## src/rtl/pulse_stretch.sv

```systemverilog
// Pulse stretcher: replays single-cycle event strobes as fixed-width output
// pulses with a guaranteed low gap, queuing events that arrive mid-pulse.
//
//   state  | meaning
//   -------+-----------------------------------------------------------
//   S_IDLE | no pulse in flight, queue empty; next event starts directly
//   S_HIGH | dout high, counting down HIGH_CYCLES
//   S_LOW  | dout low gap, counting down LOW_CYCLES; last cycle may restart
module pulse_stretch #(
  parameter int HIGH_CYCLES = 4,
  parameter int LOW_CYCLES  = 4,
  parameter int PEND_W      = 4
) (
  input  logic              clk,
  input  logic              rst,
  input  logic              din,
  output logic              dout,
  output logic              busy,
  output logic [PEND_W-1:0] pending,
  output logic              overflow
);

  localparam int MAX_CYC = (HIGH_CYCLES > LOW_CYCLES) ? HIGH_CYCLES : LOW_CYCLES;
  localparam int CW      = $clog2(MAX_CYC + 1);

  localparam logic [CW-1:0]     HI_LOAD  = CW'(HIGH_CYCLES - 1);
  localparam logic [CW-1:0]     LO_LOAD  = CW'(LOW_CYCLES - 1);
  localparam logic [CW-1:0]     CNT_ONE  = CW'(1);
  localparam logic [PEND_W-1:0] PEND_ONE = PEND_W'(1);
  localparam logic [PEND_W-1:0] PEND_MAX = '1;

  typedef enum logic [1:0] {
    S_IDLE = 2'd0,
    S_HIGH = 2'd1,
    S_LOW  = 2'd2
  } state_t;

  state_t        state;
  logic [CW-1:0] cnt;
  logic          start;

  // A new pulse begins on the final gap cycle if anything is queued or arriving.
  assign start = (state == S_LOW) && (cnt == '0) && ((pending != '0) || din);

  // Sequencer, down-counter, event queue and registered outputs.
  always_ff @(posedge clk or negedge rst) begin
    if (!rst) begin
      state    <= S_IDLE;
      cnt      <= '0;
      dout     <= 1'b0;
      busy     <= 1'b0;
      pending  <= '0;
      overflow <= 1'b0;
    end else begin
      overflow <= 1'b0;

      case (state)
        S_IDLE: begin
          if (din) begin
            state <= S_HIGH;
            cnt   <= HI_LOAD;
            dout  <= 1'b1;
            busy  <= 1'b1;
          end
        end
        S_HIGH: begin
          if (cnt == '0) begin
            state <= S_LOW;
            cnt   <= LO_LOAD;
            dout  <= 1'b0;
          end else begin
            cnt <= cnt - CNT_ONE;
          end
        end
        S_LOW: begin
          if (cnt == '0) begin
            if (start) begin
              state <= S_HIGH;
              cnt   <= HI_LOAD;
              dout  <= 1'b1;
            end else begin
              state <= S_IDLE;
              busy  <= 1'b0;
            end
          end else begin
            cnt <= cnt - CNT_ONE;
          end
        end
        default: begin
          state <= S_IDLE;
          cnt   <= '0;
          dout  <= 1'b0;
          busy  <= 1'b0;
        end
      endcase

      // In IDLE an event is consumed directly, so the queue only moves while busy.
      // A start with an empty queue is the arriving event itself: nothing to pop.
      if (state != S_IDLE) begin
        if (start) begin
          if (pending != '0 && !din) begin
            pending <= pending - PEND_ONE;
          end
        end else if (din) begin
          if (pending != PEND_MAX) begin
            pending <= pending + PEND_ONE;
          end else begin
            overflow <= 1'b1;
          end
        end
      end
    end
  end

endmodule

```

## config.mk

```make
export PLATFORM = asap7
export DESIGN_NAME = pulse_stretch
export DESIGN_NICKNAME = d
export VERILOG_FILES = /design/src/rtl/pulse_stretch.sv
export SDC_FILE = /design/constraint.sdc
export NUM_CORES = 1
export LEC_CHECK = 0
export CORE_AREA = 1.2 1.2 5.9 6.1
export CORNER = WC
export DETAILED_ROUTE_END_ITERATION = 8
export DIE_AREA = 0 0 7.1 7.3
export DONT_BUFFER_PORTS = 1
export PLACE_DENSITY = 0.79
export SKIP_CTS_REPAIR_TIMING = 1
export SYNTH_ARGS = -nofsm -noshare
export SYNTH_HDL_FRONTEND = slang
export SYNTH_SLANG_ARGS = --single-unit
export TNS_END_PERCENT = 100
```

## constraint.sdc

```tcl
# times in ps, capacitances in fF
create_clock -name clk -period 569 [get_ports clk]
set_input_delay 113.8 -clock clk [delete_from_list [all_inputs] [get_ports clk]]
set_output_delay 113.8 -clock clk [all_outputs]
set_load 1 [all_outputs]
```

## asap7_excerpts/config.mk

```make
# Some lines of asap7/config.mk
# The design's config.mk overrides what is set with ?=.
export DONT_USE_CELLS          = *x1p*_ASAP7* *xp*_ASAP7*
export DONT_USE_CELLS          += SDF* ICG*
export PLACE_DENSITY ?= 0.60
export MIN_ROUTING_LAYER       ?= M2
export MIN_CLK_ROUTING_LAYER   ?= M4
export MAX_ROUTING_LAYER       ?= M7
```

## asap7_excerpts/tech.lef

```lef
# Some lines of asap7/lef/asap7_tech_1x_201209.lef
LAYER M1
  TYPE ROUTING ;
  DIRECTION VERTICAL ;
  PITCH 0.036 ;
  WIDTH 0.018 ;
END M1
LAYER M2
  TYPE ROUTING ;
  DIRECTION HORIZONTAL ;
  WIDTH 0.018 ;
  PITCH 0.045 0.036 ;
END M2
LAYER M3
  TYPE ROUTING ;
  DIRECTION VERTICAL ;
  PITCH 0.036 ;
  WIDTH 0.018 ;
END M3
LAYER M4
  TYPE ROUTING ;
  DIRECTION HORIZONTAL ;
  PITCH 0.048 ;
  WIDTH 0.024 ;
END M4
LAYER M5
  TYPE ROUTING ;
  DIRECTION VERTICAL ;
  PITCH 0.048 ;
  WIDTH 0.024 ;
END M5
LAYER M6
  TYPE ROUTING ;
  DIRECTION HORIZONTAL ;
  PITCH 0.064 ;
  WIDTH 0.032 ;
END M6
LAYER M7
  TYPE ROUTING ;
  DIRECTION VERTICAL ;
  PITCH 0.064 ;
  WIDTH 0.032 ;
  TYPE ROUTING ;
  DIRECTION VERTICAL ;
END M7
# Some lines of asap7/lef/asap7sc7p5t_28_R_1x_220121a.lef
SITE asap7sc7p5t
  CLASS CORE ;
  SIZE 0.054 BY 0.270 ;
END asap7sc7p5t
```

## asap7_excerpts/setRC.tcl

```tcl
# Some lines of asap7/setRC.tcl
# kohm/um and fF/um, for estimates until the routed wires are extracted.
set_layer_rc -layer M2 -resistance 4.62311E-02 -capacitance 1.84542E-01
set_layer_rc -layer M3 -resistance 3.63251E-02 -capacitance 1.53955E-01
set_layer_rc -layer M4 -resistance 2.03083E-02 -capacitance 1.89434E-01
set_layer_rc -layer M5 -resistance 1.93005E-02 -capacitance 1.71593E-01
set_layer_rc -layer M6 -resistance 1.18619E-02 -capacitance 1.76146E-01
set_layer_rc -layer M7 -resistance 1.25311E-02 -capacitance 1.47030E-01
set_wire_rc -signal -resistance 3.23151E-02 -capacitance 1.73323E-01
set_wire_rc -clock -resistance 5.13971E-02 -capacitance 1.44549E-01
```

## asap7_excerpts/cells.lib

```liberty
/* An excerpt, not the whole library; the values are those that the flow read. Cells: for some kinds
   of gate, the type with the most instances after synthesis of run 1. It also covers part of the
   worst setup path after layout of run 1. Delay tables are given for some arcs of that path. Of an
   arc's conditions, only those that set its delay on the path are kept. All files have the units
   and conditions of the first. Other cells, attributes and tables are omitted. */
/* asap7/lib/NLDM/asap7sc7p5t_AO_RVT_SS_nldm_211120.lib.gz */
library (asap7sc7p5t_AO_RVT_SS_nldm_211120) {
  delay_model : table_lookup;
  capacitive_load_unit (1,ff);
  leakage_power_unit : "1pW";
  time_unit : "1ps";
  voltage_unit : "1V";
  nom_temperature : 100;
  nom_voltage : 0.63;
  operating_conditions (PVT_0P63V_100C) {
    process : 1;
    temperature : 100;
    voltage : 0.63;
  }
  cell (AO21x1_ASAP7_75t_R) {
    area : 0.08748;
    leakage_power () {
      value : 1595.57;
    }
    pin (Y) {
      direction : output;
      function : "(A1 * A2) + (B)";
      max_capacitance : 46.08;
    }
    pin (A1) {
      direction : input;
      capacitance : 0.514506;
    }
    pin (A2) {
      direction : input;
      capacitance : 0.528252;
    }
    pin (B) {
      direction : input;
      capacitance : 0.529141;
    }
  }
}
/* asap7/lib/NLDM/asap7sc7p5t_INVBUF_RVT_SS_nldm_220122.lib.gz */
library (asap7sc7p5t_INVBUF_RVT_SS_nldm_211120) {
  cell (INVx1_ASAP7_75t_R) {
    area : 0.04374;
    leakage_power () {
      value : 707.158;
    }
    pin (Y) {
      direction : output;
      function : "!A";
      max_capacitance : 46.08;
    }
    pin (A) {
      direction : input;
      capacitance : 0.578766;
    }
  }
}
/* asap7/lib/NLDM/asap7sc7p5t_OA_RVT_SS_nldm_211120.lib.gz */
library (asap7sc7p5t_OA_RVT_SS_nldm_211120) {
  lu_table_template (delay_template_7x7_x1) {
    variable_1 : input_net_transition;
    variable_2 : total_output_net_capacitance;
  }
  cell (OA21x2_ASAP7_75t_R) {
    area : 0.10206;
    leakage_power () {
      value : 2495.68;
    }
    pin (Y) {
      direction : output;
      function : "(A1 * B) + (A2 * B)";
      max_capacitance : 92.16;
    }
    pin (A1) {
      direction : input;
      capacitance : 0.513005;
    }
    pin (A2) {
      direction : input;
      capacitance : 0.542924;
    }
    pin (B) {
      direction : input;
      capacitance : 0.531608;
    }
  }
  cell (OAI21x1_ASAP7_75t_R) {
    area : 0.11664;
    pin (Y) {
      direction : output;
      function : "(!A1 * !A2) + (!B)";
      max_capacitance : 46.08;
      timing () {
        related_pin : "B";
        timing_sense : negative_unate;
        timing_type : combinational;
        when : "(!A1 * A2)";
        cell_rise (delay_template_7x7_x1) {
          index_1 ("5, 10, 20, 40, 80, 160, 320");
          index_2 ("0.72, 1.44, 2.88, 5.76, 11.52, 23.04, 46.08");
          values ( \
            "8.19309, 10.6471, 15.4318, 24.8415, 43.4322, 80.3532, 154.138", \
            "10.0021, 12.4443, 17.2734, 26.6699, 45.2691, 82.1106, 155.905", \
            "13.127, 16.0985, 20.9088, 30.3401, 48.9148, 85.7386, 159.617", \
            "17.3281, 21.4782, 27.9025, 37.7898, 56.5249, 93.3597, 166.807", \
            "22.5273, 28.4069, 37.5461, 51.2348, 71.7405, 108.416, 181.954", \
            "29.4795, 37.3772, 49.853, 68.9782, 97.3954, 139.059, 212.137", \
            "37.8437, 48.1842, 65.2948, 91.8773, 131.752, 189.849, 273.82" \
          );
        }
      }
    }
    pin (A1) {
      direction : input;
      capacitance : 1.02824;
    }
    pin (A2) {
      direction : input;
      capacitance : 0.874367;
    }
    pin (B) {
      direction : input;
      capacitance : 1.16756;
    }
  }
}
/* asap7/lib/NLDM/asap7sc7p5t_SEQ_RVT_SS_nldm_220123.lib */
library (asap7sc7p5t_SEQ_RVT_SS_nldm_220123) {
  cell (DFFASRHQNx1_ASAP7_75t_R) {
    area : 0.37908;
    leakage_power () {
      value : 4004.39;
    }
    pin (QN) {
      direction : output;
      function : "IQN";
      max_capacitance : 46.08;
    }
    pin (CLK) {
      direction : input;
      capacitance : 0.433982;
    }
    pin (D) {
      direction : input;
      capacitance : 0.527811;
    }
    pin (RESETN) {
      direction : input;
      capacitance : 0.704025;
    }
    pin (SETN) {
      direction : input;
      capacitance : 1.02641;
    }
    ff (IQN,IQNN) {
      clear : "!SETN";
      clocked_on : "CLK";
      next_state : "!D";
      preset : "!RESETN";
    }
  }
}
/* asap7/lib/NLDM/asap7sc7p5t_SIMPLE_RVT_SS_nldm_211120.lib.gz */
library (asap7sc7p5t_SIMPLE_RVT_SS_nldm_211120) {
  lu_table_template (delay_template_7x7_x1) {
    variable_1 : input_net_transition;
    variable_2 : total_output_net_capacitance;
  }
  cell (NAND2x1_ASAP7_75t_R) {
    area : 0.08748;
    leakage_power () {
      value : 1019.9;
    }
    pin (Y) {
      direction : output;
      function : "(!A) + (!B)";
      max_capacitance : 46.08;
    }
    pin (A) {
      direction : input;
      capacitance : 0.924899;
    }
    pin (B) {
      direction : input;
      capacitance : 0.924444;
    }
  }
  cell (OR3x1_ASAP7_75t_R) {
    area : 0.08748;
    pin (Y) {
      direction : output;
      function : "(A) + (B) + (C)";
      max_capacitance : 46.08;
      timing () {
        related_pin : "B";
        timing_sense : positive_unate;
        timing_type : combinational;
        cell_fall (delay_template_7x7_x1) {
          index_1 ("5, 10, 20, 40, 80, 160, 320");
          index_2 ("0.72, 1.44, 2.88, 5.76, 11.52, 23.04, 46.08");
          values ( \
            "42.4077, 47.9222, 56.9502, 72.4398, 101.04, 156.972, 268.35", \
            "43.5176, 49.032, 58.0555, 73.559, 102.169, 158.074, 269.471", \
            "45.6194, 51.1394, 60.1678, 75.676, 104.29, 160.214, 271.598", \
            "49.9718, 55.5064, 64.4964, 80.0209, 108.62, 164.55, 275.939", \
            "57.4705, 63.2275, 72.5394, 88.192, 116.881, 172.776, 284.184", \
            "68.266, 74.3146, 83.9435, 100.062, 129.31, 185.488, 296.961", \
            "84.5039, 91.0734, 101.278, 117.925, 147.395, 203.894, 316.015" \
          );
        }
      }
    }
    pin (A) {
      direction : input;
      capacitance : 0.549179;
    }
    pin (B) {
      direction : input;
      capacitance : 0.510903;
    }
    pin (C) {
      direction : input;
      capacitance : 0.511424;
    }
  }
}
```

## Word level (Yosys, flattened, before mapping)

Cells that the tools add are included.

| operators by class | value |
|---|---|
| equality and inequality tests | 10 |
| shift operators | 0 |
| $mul | 0 |
| $add $sub $neg | 3 |
| reduce and logical (&&, ||, !) cells | 16 |
| div/mod/pow operators | 0 |
| mux-type cells | 26 |
| order comparisons | 0 |
| bitwise gates (word level) | 1 |

Operators with widths:

| operator | number |
|---|---|
| 4-bit two-way mux | 4 |
| 3-bit two-way mux | 4 |
| 4-bit AND reduction | 3 |
| 1-bit two-way mux | 11 |
| 3-bit one-hot mux with 3 select lines | 1 |
| 2-bit != test, second input constant | 4 |
| 2-bit two-way mux | 3 |
| 1-bit one-hot mux with 3 select lines | 2 |
| 2-bit one-hot mux with 3 select lines | 1 |
| 2-bit nonzero test | 3 |
| 4-bit by 1-bit adder with 4-bit output, second input constant | 1 |
| 2-bit by 1-bit != test with 1-bit output, second input constant | 2 |
| 4-bit != test, second input constant | 1 |
| 4-bit nonzero test | 1 |
| 4-bit by 1-bit subtractor with 4-bit output, second input constant | 1 |
| 1-bit logical AND | 3 |
| 3-bit logical NOT | 1 |
| 3-bit != test, second input constant | 1 |
| 3-bit AND reduction | 1 |
| 3-bit by 1-bit subtractor with 3-bit output, second input constant | 1 |
| 2-bit by 1-bit == test with 1-bit output, second input constant | 1 |
| 2-bit == test, second input constant | 1 |
| 2-bit logical NOT | 1 |
| 2-bit AND reduction | 1 |
| other kinds (3) | 3 |

| storage, ports and cells | value |
|---|---|
| memories kept | 0 |
| memory bits (writable) | 0 |
| input port bits | 3 |
| word-level logic and storage cells | 62 |
| bits in registers | 12 |
| memory bits (read-only) | 0 |
| bits in latches | 0 |

## Depth between registers and ports, before layout

Gate-level depths: netlist of run 1.

| logic depth | value |
|---|---|
| depth after elaboration | 6 |
| mapped depth | 6 |

## Worst setup path before layout of run 1

OpenSTA, ideal clock, no wires.

| timing path | value |
|---|---|
| kind | input -> register |
| from | input din |
| to | register pending[2] |
| stages on the path | 6 |
| arrival time | 356.0 ps |
| setup slack | 174.9 ps |
| setup time | 38.1 ps |
| path buffers | 1 |
| data required time | 530.9 ps |
| path through | BUFx3 > INVx2 > AND4x2 > OR3x1 > AO22x2 > XNOR2x1 |

| on the way | value |
|---|---|
| cells in the longest elaborated chain, start to end | 4 |
| elaborated cells on any way between the ends | 9 |
| classes of those cells | eq/ne (1); mux (1); reduce/logical (7) |

RTL lines:

| element | line | source |
|---|---|---|
| from (decl) | 16 | `input logic din,` |
| 1-bit logical OR / 1-bit logical NOT (equally long branches) | 43, 101 |  |
| 1-bit logical AND (on tied branches) | 43, 101 |  |
| 2-bit by 1-bit != test with 1-bit output (no source line) / 2-bit nonzero test (equally long branches) | n/a |  |
| 4-bit AND reduction (no source line) | n/a |  |
| to (signal assigned) | 102 | `pending <= pending - PEND_ONE;` |
| to (signal assigned) | 106 | `pending <= pending + PEND_ONE;` |
| to (decl) | 19 | `output logic [PEND_W-1:0] pending,` |

Several ways; a longest one is shown, not always the timed one.
A chain may end at the register's enable or synchronous reset.

## Worst setup path after layout of run 1

| timing path | value |
|---|---|
| from | register state[0] |
| to | register pending[0] |

| on the way | value |
|---|---|
| cells in the longest elaborated chain, start to end | 5 |
| elaborated cells on any way between the ends | 9 |
| classes of those cells | eq/ne (2); mux (1); reduce/logical (6) |

RTL lines:

| element | line | source |
|---|---|---|
| from (decl) | 38 | `state_t state;` |
| from (signal assigned) | 48 | `state <= S_IDLE;` |
| from (signal assigned) | 60 | `state <= S_HIGH;` |
| from (signal assigned) | 68 | `state <= S_LOW;` |
| 2-bit == test | 43 | `assign start = (state == S_LOW) && (cnt == '0) && ((pending != '0) \|\| din);` |
| 1-bit logical AND (2 in a row) | 43 |  |
| 2-bit by 1-bit != test with 1-bit output (no source line) / 2-bit nonzero test (equally long branches) | n/a |  |
| 4-bit AND reduction (no source line) | n/a |  |

Several ways; a longest one is shown, not always the timed one.

## The excerpt's cells in the synthesized netlist of run 1

Instances and area:

| cell | number | total area (um^2) |
|---|---|---|
| DFFASRHQNx1 | 12 | 4.549 |
| NAND2x1 | 10 | 0.875 |
| INVx1 | 10 | 0.437 |
| AO21x1 | 6 | 0.525 |
| OA21x2 | 5 | 0.510 |
| OR3x1 | 4 | 0.350 |
| OAI21x1 | 2 | 0.233 |
| types not in the excerpt (24) | 37 | 4.403 |
| all cells | 86 | 11.883 |

## Worst setup path after layout of run 1, arc by arc

Loads are pin plus wire capacitance. Wire resistance can move a delay away from a plain table lookup.

| start of the path | value |
|---|---|
| kind | register -> register |
| launch clock arrival | 60.6 ps |

Arc by arc:

| cell | timing arc | edges | wire delay to the input (ps) | input transition (ps) | fanout | load capacitance (fF) | arc delay (ps) | arrival at the output (ps) |
|---|---|---|---|---|---|---|---|---|
| DFFASRHQNx1 | CLK to QN | rise to rise | 0.0 | 33.1 | 9 | 8.96 | 150.7 | 211.3 |
| INVx5 | A to Y | rise to fall | 0.8 | 150.0 | 5 | 2.77 | 27.3 | 239.4 |
| OR3x2 | B to Y | fall to fall | 0.3 | 32.6 | 7 | 5.59 | 74.7 | 314.4 |
| OR3x1 | B to Y | fall to fall | 0.6 | 46.6 | 5 | 3.67 | 69.9 | 384.9 |
| AO221x2 | B1 to Y | fall to fall | 0.4 | 49.5 | 1 | 1.40 | 62.7 | 448.0 |
| OAI21x1 | B to Y | fall to rise | 0.1 | 24.4 | 1 | 0.60 | 13.5 | 461.6 |

| at the end point | value |
|---|---|
| arrival time | 461.6 ps |
| data required time | 601.4 ps |
| setup slack | 139.8 ps |

==> impl_metrics.csv, run 1 <==
group,metric,value,unit
outcome,outcome,"finished, final reports clean",
logic_synthesis,synth_cells,86,
timing,maxSlewHeadroom,53.11,%
global_route,grt_overflow_total,0,
critical_path,critPathLaunchType,"flip-flop",
placed_design,gp_congestion,0.4954,
cells_and_area,num-fill-cells,118,
timing,finalHoldViolations,0,
cells_and_area,antenna_cells,0,
logic_synthesis,synthTopCellsByArea,"DFFASRHQNx1 38%, NAND2x1 7.4%, AO21x1 4.4%, OA21x2 4.3%, INVx1 3.7%",
timing,finalCritPeriodShare,75.43,%
critical_path,cp_max_fo,9,
cells_and_area,fin_cells,130,
logic_synthesis,synth_top_area_share,38.28,%
timing,setup_slack,139.8,ps
global_route,grt_pass1_vias,722,
critical_path,crit_chain,"INVx5 -> OR3x2 -> OR3x1 -> AO221x2 -> OAI21x1",
clock_network,clock-sinks,12,
timing,min_period,429.2,ps
critical_path,crit_path_top_delay_cell,"DFFASRHQNx1",
timing,tns,0,ps
floorplan,rows,17,
critical_path,crit_path_end_kind,"flip-flop",
global_route,gr-usage-all-layers,5.348,%
clock_network,tritoncts,"done",
drt,drc,0,
floorplan,die_area,51.83,um2
drt,wl_per_cell,1.554,um
drt,wl_m4,20,um
logic_synthesis,ys_seq_elements,12,
timing,setup_violations,0,
timing,slew_viol_final,0,
drt,wl_m2,76,um
cells_and_area,multiInputGateArea,6.182,um2
floorplan,core_area,21.32,um2
placed_design,dp_cells,127,
drt,m3_length,97,um
clock_network,htreeDepth,1,
placed_design,io_buffers,0,
critical_path,cp_slowest_stage_delay,151,ps
worst_hold_path,hold_class,"in -> async",
critical_path,cp.required,601,ps
timing,max_freq,2330,MHz
timing,finClkSkew,3.910,ps
logic_synthesis,yosysTopAreaCell,"DFFASRHQNx1",
logic_synthesis,ys_seq_area_share,38.28,%
drt,dr.pass1.iters,2,
logic_synthesis,synth.distinct_cells,31,
clock_network,clk_latency,61,ps
timing,worstMarginPinSlew,150.0,ps
logic_synthesis,yosys_warnings,1,
cells_and_area,drive_above_1_share,23.96,%
critical_path,path_class,"reg -> reg",
clock_network,cts_made_buffers,3,
placed_design,preCtsSetupSlack,144.0,ps
timing,rsz0062_at_grt,"no",
drt,via_count,815,
drt,drt_iter0_drc,16,
cells_and_area,fin_nets,101,
global_route,grt_pass1_wl,342,um
drt,vias_per_cell,6.269,
logic_synthesis,avgSynthCellArea,0.1382,um2
logic_synthesis,synth_area,11.88,um2
drt,routed_wl,202,um
clock_network,root_buffer,"BUFx2",
floorplan,initial_core_util,55.75,%
floorplan,die_h,7.300,um
cells_and_area,syn2layout_area_growth,9.936,%
global_route,grt_max_degree,13,
critical_path,arrival,462,ps
run,drv_cap,0,
power_and_ir_drop,p_per_area,8937,nW/um2
power_and_ir_drop,leakage,105.7,nW
floorplan,dieWidth,7.100,um
floorplan,io_pins,10,
clock_network,clock_path_buffers,2,
placed_design,dp_hpwl,151.3,um
drt,drtAntennaViolNets,0,
cells_and_area,seq_area,4.549,um2
power_and_ir_drop,ir_drop,3.056,mV
clock_network,cts.clk_slew.worst_paths,33,ps
final timing paths:
check                      slack, ps  depth (start not counted)         end  startpoint
setup / recovery                 140                          5  pending[0]    state[0]
hold / removal                    14                          0    state[0]         rst
setup reg to reg                 140                          5  pending[0]    state[0]
hold reg to reg                   92                          1      cnt[2]      cnt[2]
max in group asynchronous        534                          0      cnt[1]         rst
min in group clk                  47                          1    overflow         din
critical path, delay by kind of cell (launching register included):
kind | cells | cell delay, ps
AO/OA/AOI/OAI | 2 | 76
buffers and inverters | 1 | 27
flip-flops | 1 | 151
AND/OR/NAND/NOR | 2 | 145
synth_stat cells:
cell and number:
AND2x2 3, AND3x1 4, AND4x1 1, AND4x2 2, AO21x1 6, AO221x2 1
AO22x1 1, AO22x2 1, AO32x1 1, AOI21x1 3, AOI22x1 1, BUFx12f 1
BUFx2 1, BUFx3 2, DFFASRHQNx1 12, INVx1 10, INVx2 1, INVx5 1
MAJx2 1, NAND2x1 10, NAND3x1 1, OA21x2 5, OAI21x1 2, OAI22x1 2
OR3x1 4, OR3x2 2, OR4x1 1, OR5x2 1, TIEHIx1 1, XNOR2x1 2
XNOR2x2 2
registers in the layout (all words and copies together) (netlist names):
signal / count
overflow: 1
cnt: 3
busy: 1
state: 2
dout: 1
pending: 4
power breakdown:
part	leakage [nW]	internal, mW	total [mW]	switching (mW)
Clock	2.83	0.00423	0.0104	0.00621
Combinational	74.0	0.0317	0.0618	0.0301
Sequential	28.9	0.0307	0.0445	0.0137
metal layers:
layer  share of wire, %  global-route usage [%]  up-vias
M7                    0                       0        -
M3                   48                   10.23       55
M1                    -                       -      300
M4                  9.9                   2.354       10
M2                   38                   11.26      450
M6                    0                       0        0
M5                  4.0                   2.399        0
layout make-up:
cell class | instances | area share (%)
inverters | 12 | 4.576
flip-flops and latches | 12 | 34.82
clock buffers | 3 | 1.674
tie cells | 12 | 4.018
well taps | 34 | 7.589
multi-input cells | 57 | 47.32
cell usage in the layout (no fill, tap or decap), drive strengths merged, types with 3 or more instances in the layout:
cell,synthesis,layout
DFFASRHQN,12,12
TIEHI,1,12
INV,12,12
NAND2,10,10
AO21,6,6
OR3,6,6
OA21,5,5
AND3,4,4
XNOR2,4,4
AND2,3,3
AOI21,3,3
BUF,4,3
AND4,3,3
cells by family (layout without fill, tap and decap cells):
| kind of cell | count (synthesis) | count (layout) | share of synthesized area (%) |
|---|---|---|---|
| flip-flops | 12 | 12 | 38.28 |
| other | 1 | 12 | 0.3681 |
| buffers and inverters | 16 | 15 | 9.325 |
| AND/OR/NAND/NOR | 29 | 29 | 23.31 |
| AO/OA/AOI/OAI | 23 | 23 | 21.96 |
| adder cells (fa/ha/maj) | 1 | 1 | 1.104 |
| XOR/XNOR | 4 | 4 | 5.644 |
stage by stage:
stage	cell area (um2)	total power, mW	utilization (%)	hold slack [ps]
3_3_place_gp	12.85	0.1059	60.26	85.92
6_report	13.06	0.1167	61.29	14.07
5_1_grt	13.06	0.1220	61.29	6.332
3_5_place_dp	12.85	0.1063	60.26	85.89
4_1_cts	13.06	0.1168	61.29	12.56
2_1_floorplan	12.36	0.1057	-	85.55
Note: power is estimated with default switching activity, not from simulation.
==> run 2, diff against run 1 <==
--- a/config.mk
+++ b/config.mk
@@ -5,10 +5,10 @@
 export SDC_FILE = /design/constraint.sdc
 export NUM_CORES = 1
 export LEC_CHECK = 0
-export CORE_AREA = 1.2 1.2 5.9 6.1
+export CORE_AREA = 1.2 1.2 6 6.2
 export CORNER = WC
 export DETAILED_ROUTE_END_ITERATION = 8
-export DIE_AREA = 0 0 7.1 7.3
+export DIE_AREA = 0 0 7.2 7.4
 export DONT_BUFFER_PORTS = 1
 export PLACE_DENSITY = 0.79
 export SKIP_CTS_REPAIR_TIMING = 1
==> constraint.sdc (replaced) <==
# times in ps, capacitances in fF
create_clock -name clk -period 370 [get_ports clk]
set_input_delay 74 -clock clk [delete_from_list [all_inputs] [get_ports clk]]
set_output_delay 74 -clock clk [all_outputs]
set_load 1 [all_outputs]
==> run 2 against run 1 <==
Net effect: non-clock buffer count up 27; core utilization grew 8.2 points; hold slack worse by 5.7 ps; total power up 83%; clock power up 54%; worst setup slack worse by 140 ps; via count rose by 17%; clock skew is 0.75 ps higher; die area is 2.8% higher; critical endpoint unchanged; largest cell class unchanged; largest power group unchanged.
==> impl_metrics.csv, run 2 (synthesis results as in run 1) <==
group,metric,value,unit
timing,finalCritPeriodShare,99.72,%
critical_path,cp.depth,5,
critical_path,path_class,"reg -> reg",
critical_path,crit_path_top_delay_cell,"DFFASRHQNx1",
power_and_ir_drop,combPwrFrac,64.3,%
global_route,grt_overflow_total,0,
placed_design,dp_hpwl,183.4,um
critical_path,critPathLaunchType,"flip-flop",
placed_design,dp_cells,145,
critical_path,cp_slowest_stage_delay,121,ps
clock_network,cts_made_buffers,3,
clock_network,tritoncts,"done",
drt,wl_per_cell,1.548,um
cells_and_area,final_common_cell,"BUFx2",
critical_path,crit_chain,"INVx5 -> OR3x2 -> OR3x1 -> AO221x2 -> OAI21x1",
cells_and_area,num-fill-cells,113,
floorplan,initial_core_util,54.48,%
power_and_ir_drop,p_sw,0.08655,mW
cells_and_area,fin_nets,128,
global_route,grt_pass1_vias,845,
cells_and_area,final_cell_mix,"28 x BUFx2, 12 x DFFASRHQNx1, 12 x TIEHIx1",
critical_path,cp_max_fo,5,
critical_path,worstRegToRegCells,5,
timing,setup_violations,0,
floorplan,dieWidth,7.200,um
timing,slew_viol_final,0,
drt,wl_m2,86,um
timing,max_freq,2710,MHz
critical_path,crit_buf_inv,1,
drt,drt_iter0_drc,23,
cells_and_area,fin_cells,157,
worst_hold_path,min_path_cells,1,
drt,via_count,953,
clock_network,clock_path_buffers,2,
worst_hold_path,hold_class,"in -> reg",
cells_and_area,regMostFlops,"pending",
power_and_ir_drop,p_per_area,14140,nW/um2
power_and_ir_drop,ir_drop,5.637,mV
cells_and_area,antenna_cells,0,
global_route,gr-usage-all-layers,5.999,%
drt,drtAntennaViolNets,0,
floorplan,io_pins,10,
clock_network,cts.clk_slew.worst_paths,34,ps
floorplan,core_area,21.81,um2
timing,maxSlewHeadroom,71.58,%
floorplan,rows,17,
power_and_ir_drop,fin_total_pwr,0.2142,mW
floorplan,die_area,53.28,um2
placed_design,io_buffers,0,
critical_path,crit_family,"simple AND/OR/NAND/NOR gates",
timing,min_period,369.0,ps
run,drv_cap,0,
cells_and_area,final_core_util,69.45,%
drt,drc,0,
timing,worstMarginPinSlew,90.96,ps
cells_and_area,syn2layout_area_growth,27.48,%
cells_and_area,top_regs,"pending x4, cnt x3, state x2",
placed_design,gp_congestion,0.5455,
cells_and_area,largest_register_ffs,4,
critical_path,crit_path_end_kind,"flip-flop",
floorplan,die_h,7.400,um
clock_network,clk_latency,60,ps
power_and_ir_drop,p_sw_share,40.41,%
drt,vias_per_cell,6.070,
outcome,outcome,"finished, final reports clean",
drt,dr.pass1.iters,2,
drt,m3_length,118,um
critical_path,cp.required,403,ps
drt,wl_m4,33,um
power_and_ir_drop,clockPowerShare,7.5,%
timing,finalHoldViolations,0,
timing,rsz0062_at_grt,"yes",
timing,finClkSkew,4.660,ps
cells_and_area,drive_above_1_share,42.28,%
drt,routed_wl,243,um
power_and_ir_drop,sequentialPowerShare,28.3,%
clock_network,htreeDepth,1,
clock_network,clock-sinks,12,
global_route,grt_pass1_wl,392,um
global_route,grt_max_degree,13,
power_and_ir_drop,internal-power,0.1275,mW
critical_path,arrival,402,ps
clock_network,root_buffer,"BUFx2",
power_and_ir_drop,leakage,140.2,nW
==> run 2: metrics by stage <==
| stage | worst slack, ps | area (um2) | hold WS, ps | setup TNS, ps |
|---|---|---|---|---|
| final | 1.038 | 15.15 | 8.346 | 0 |
| after global routing | -7.675 | 15.15 | 4.599 | -22.52 |
| after CTS | -0.8665 | 14.48 | -24.99 | -1.992 |
| after detailed placement | -1.056 | 14.26 | 46.10 | -1.802 |
| after global placement | 5.737 | 14.26 | 46.06 | 0 |
| after floorplan | -15.88 | 12.39 | 45.75 | -40.21 |
==> run 2: path summary, 6_finish.rpt <==
kind                            slack (ps)          to      from
worst max-delay path                     1  pending[0]  state[0]
worst min-delay path                     8    overflow       din
worst max register to register           1  pending[0]  state[0]
worst min register to register         111        busy      busy
max in group asynchronous              330    state[0]       rst
min in group asynchronous               13  pending[3]       rst
==> run 2: power groups by stage <==
stage	registers, mW	logic [mW]	clock network, mW
global route	0.0615	0.144	0.0175
floorplan	0.0609	0.102	0
global placement	0.0625	0.124	0
CTS	0.0621	0.126	0.0158
detailed placement	0.0628	0.125	0
finish	0.0605	0.138	0.0160
==> run 2: routing by layer <==
layer	global-route usage, %	part of all wire [%]	vias up
M1	-	-	356
M2	14.13	35	518
M3	11.34	49	70
M4	2.153	14	9
M5	1.766	2.1	0
M6	0	0	0
M7	0	0	-
==> run 2: layout make-up <==
cell class | count | area [um2] | area share, %
Clock buffer | 3 | 0.2187 | 1.444
Inverter | 12 | 0.5978 | 3.946
Multi-Input combinational cell | 57 | 6.211 | 41.00
Sequential cell | 12 | 4.549 | 30.03
Tap cell | 34 | 0.9914 | 6.545
Tie cell | 12 | 0.5249 | 3.465
Timing Repair Buffer | 27 | 2.056 | 13.57
==> run 2: worst register-to-register path: stages (launching register included) <==
cell and delay [ps]:
DFFASRHQNx1 121, INVx5 19, OR3x2 61, OR3x1 66, AO221x2 63, OAI21x1 13
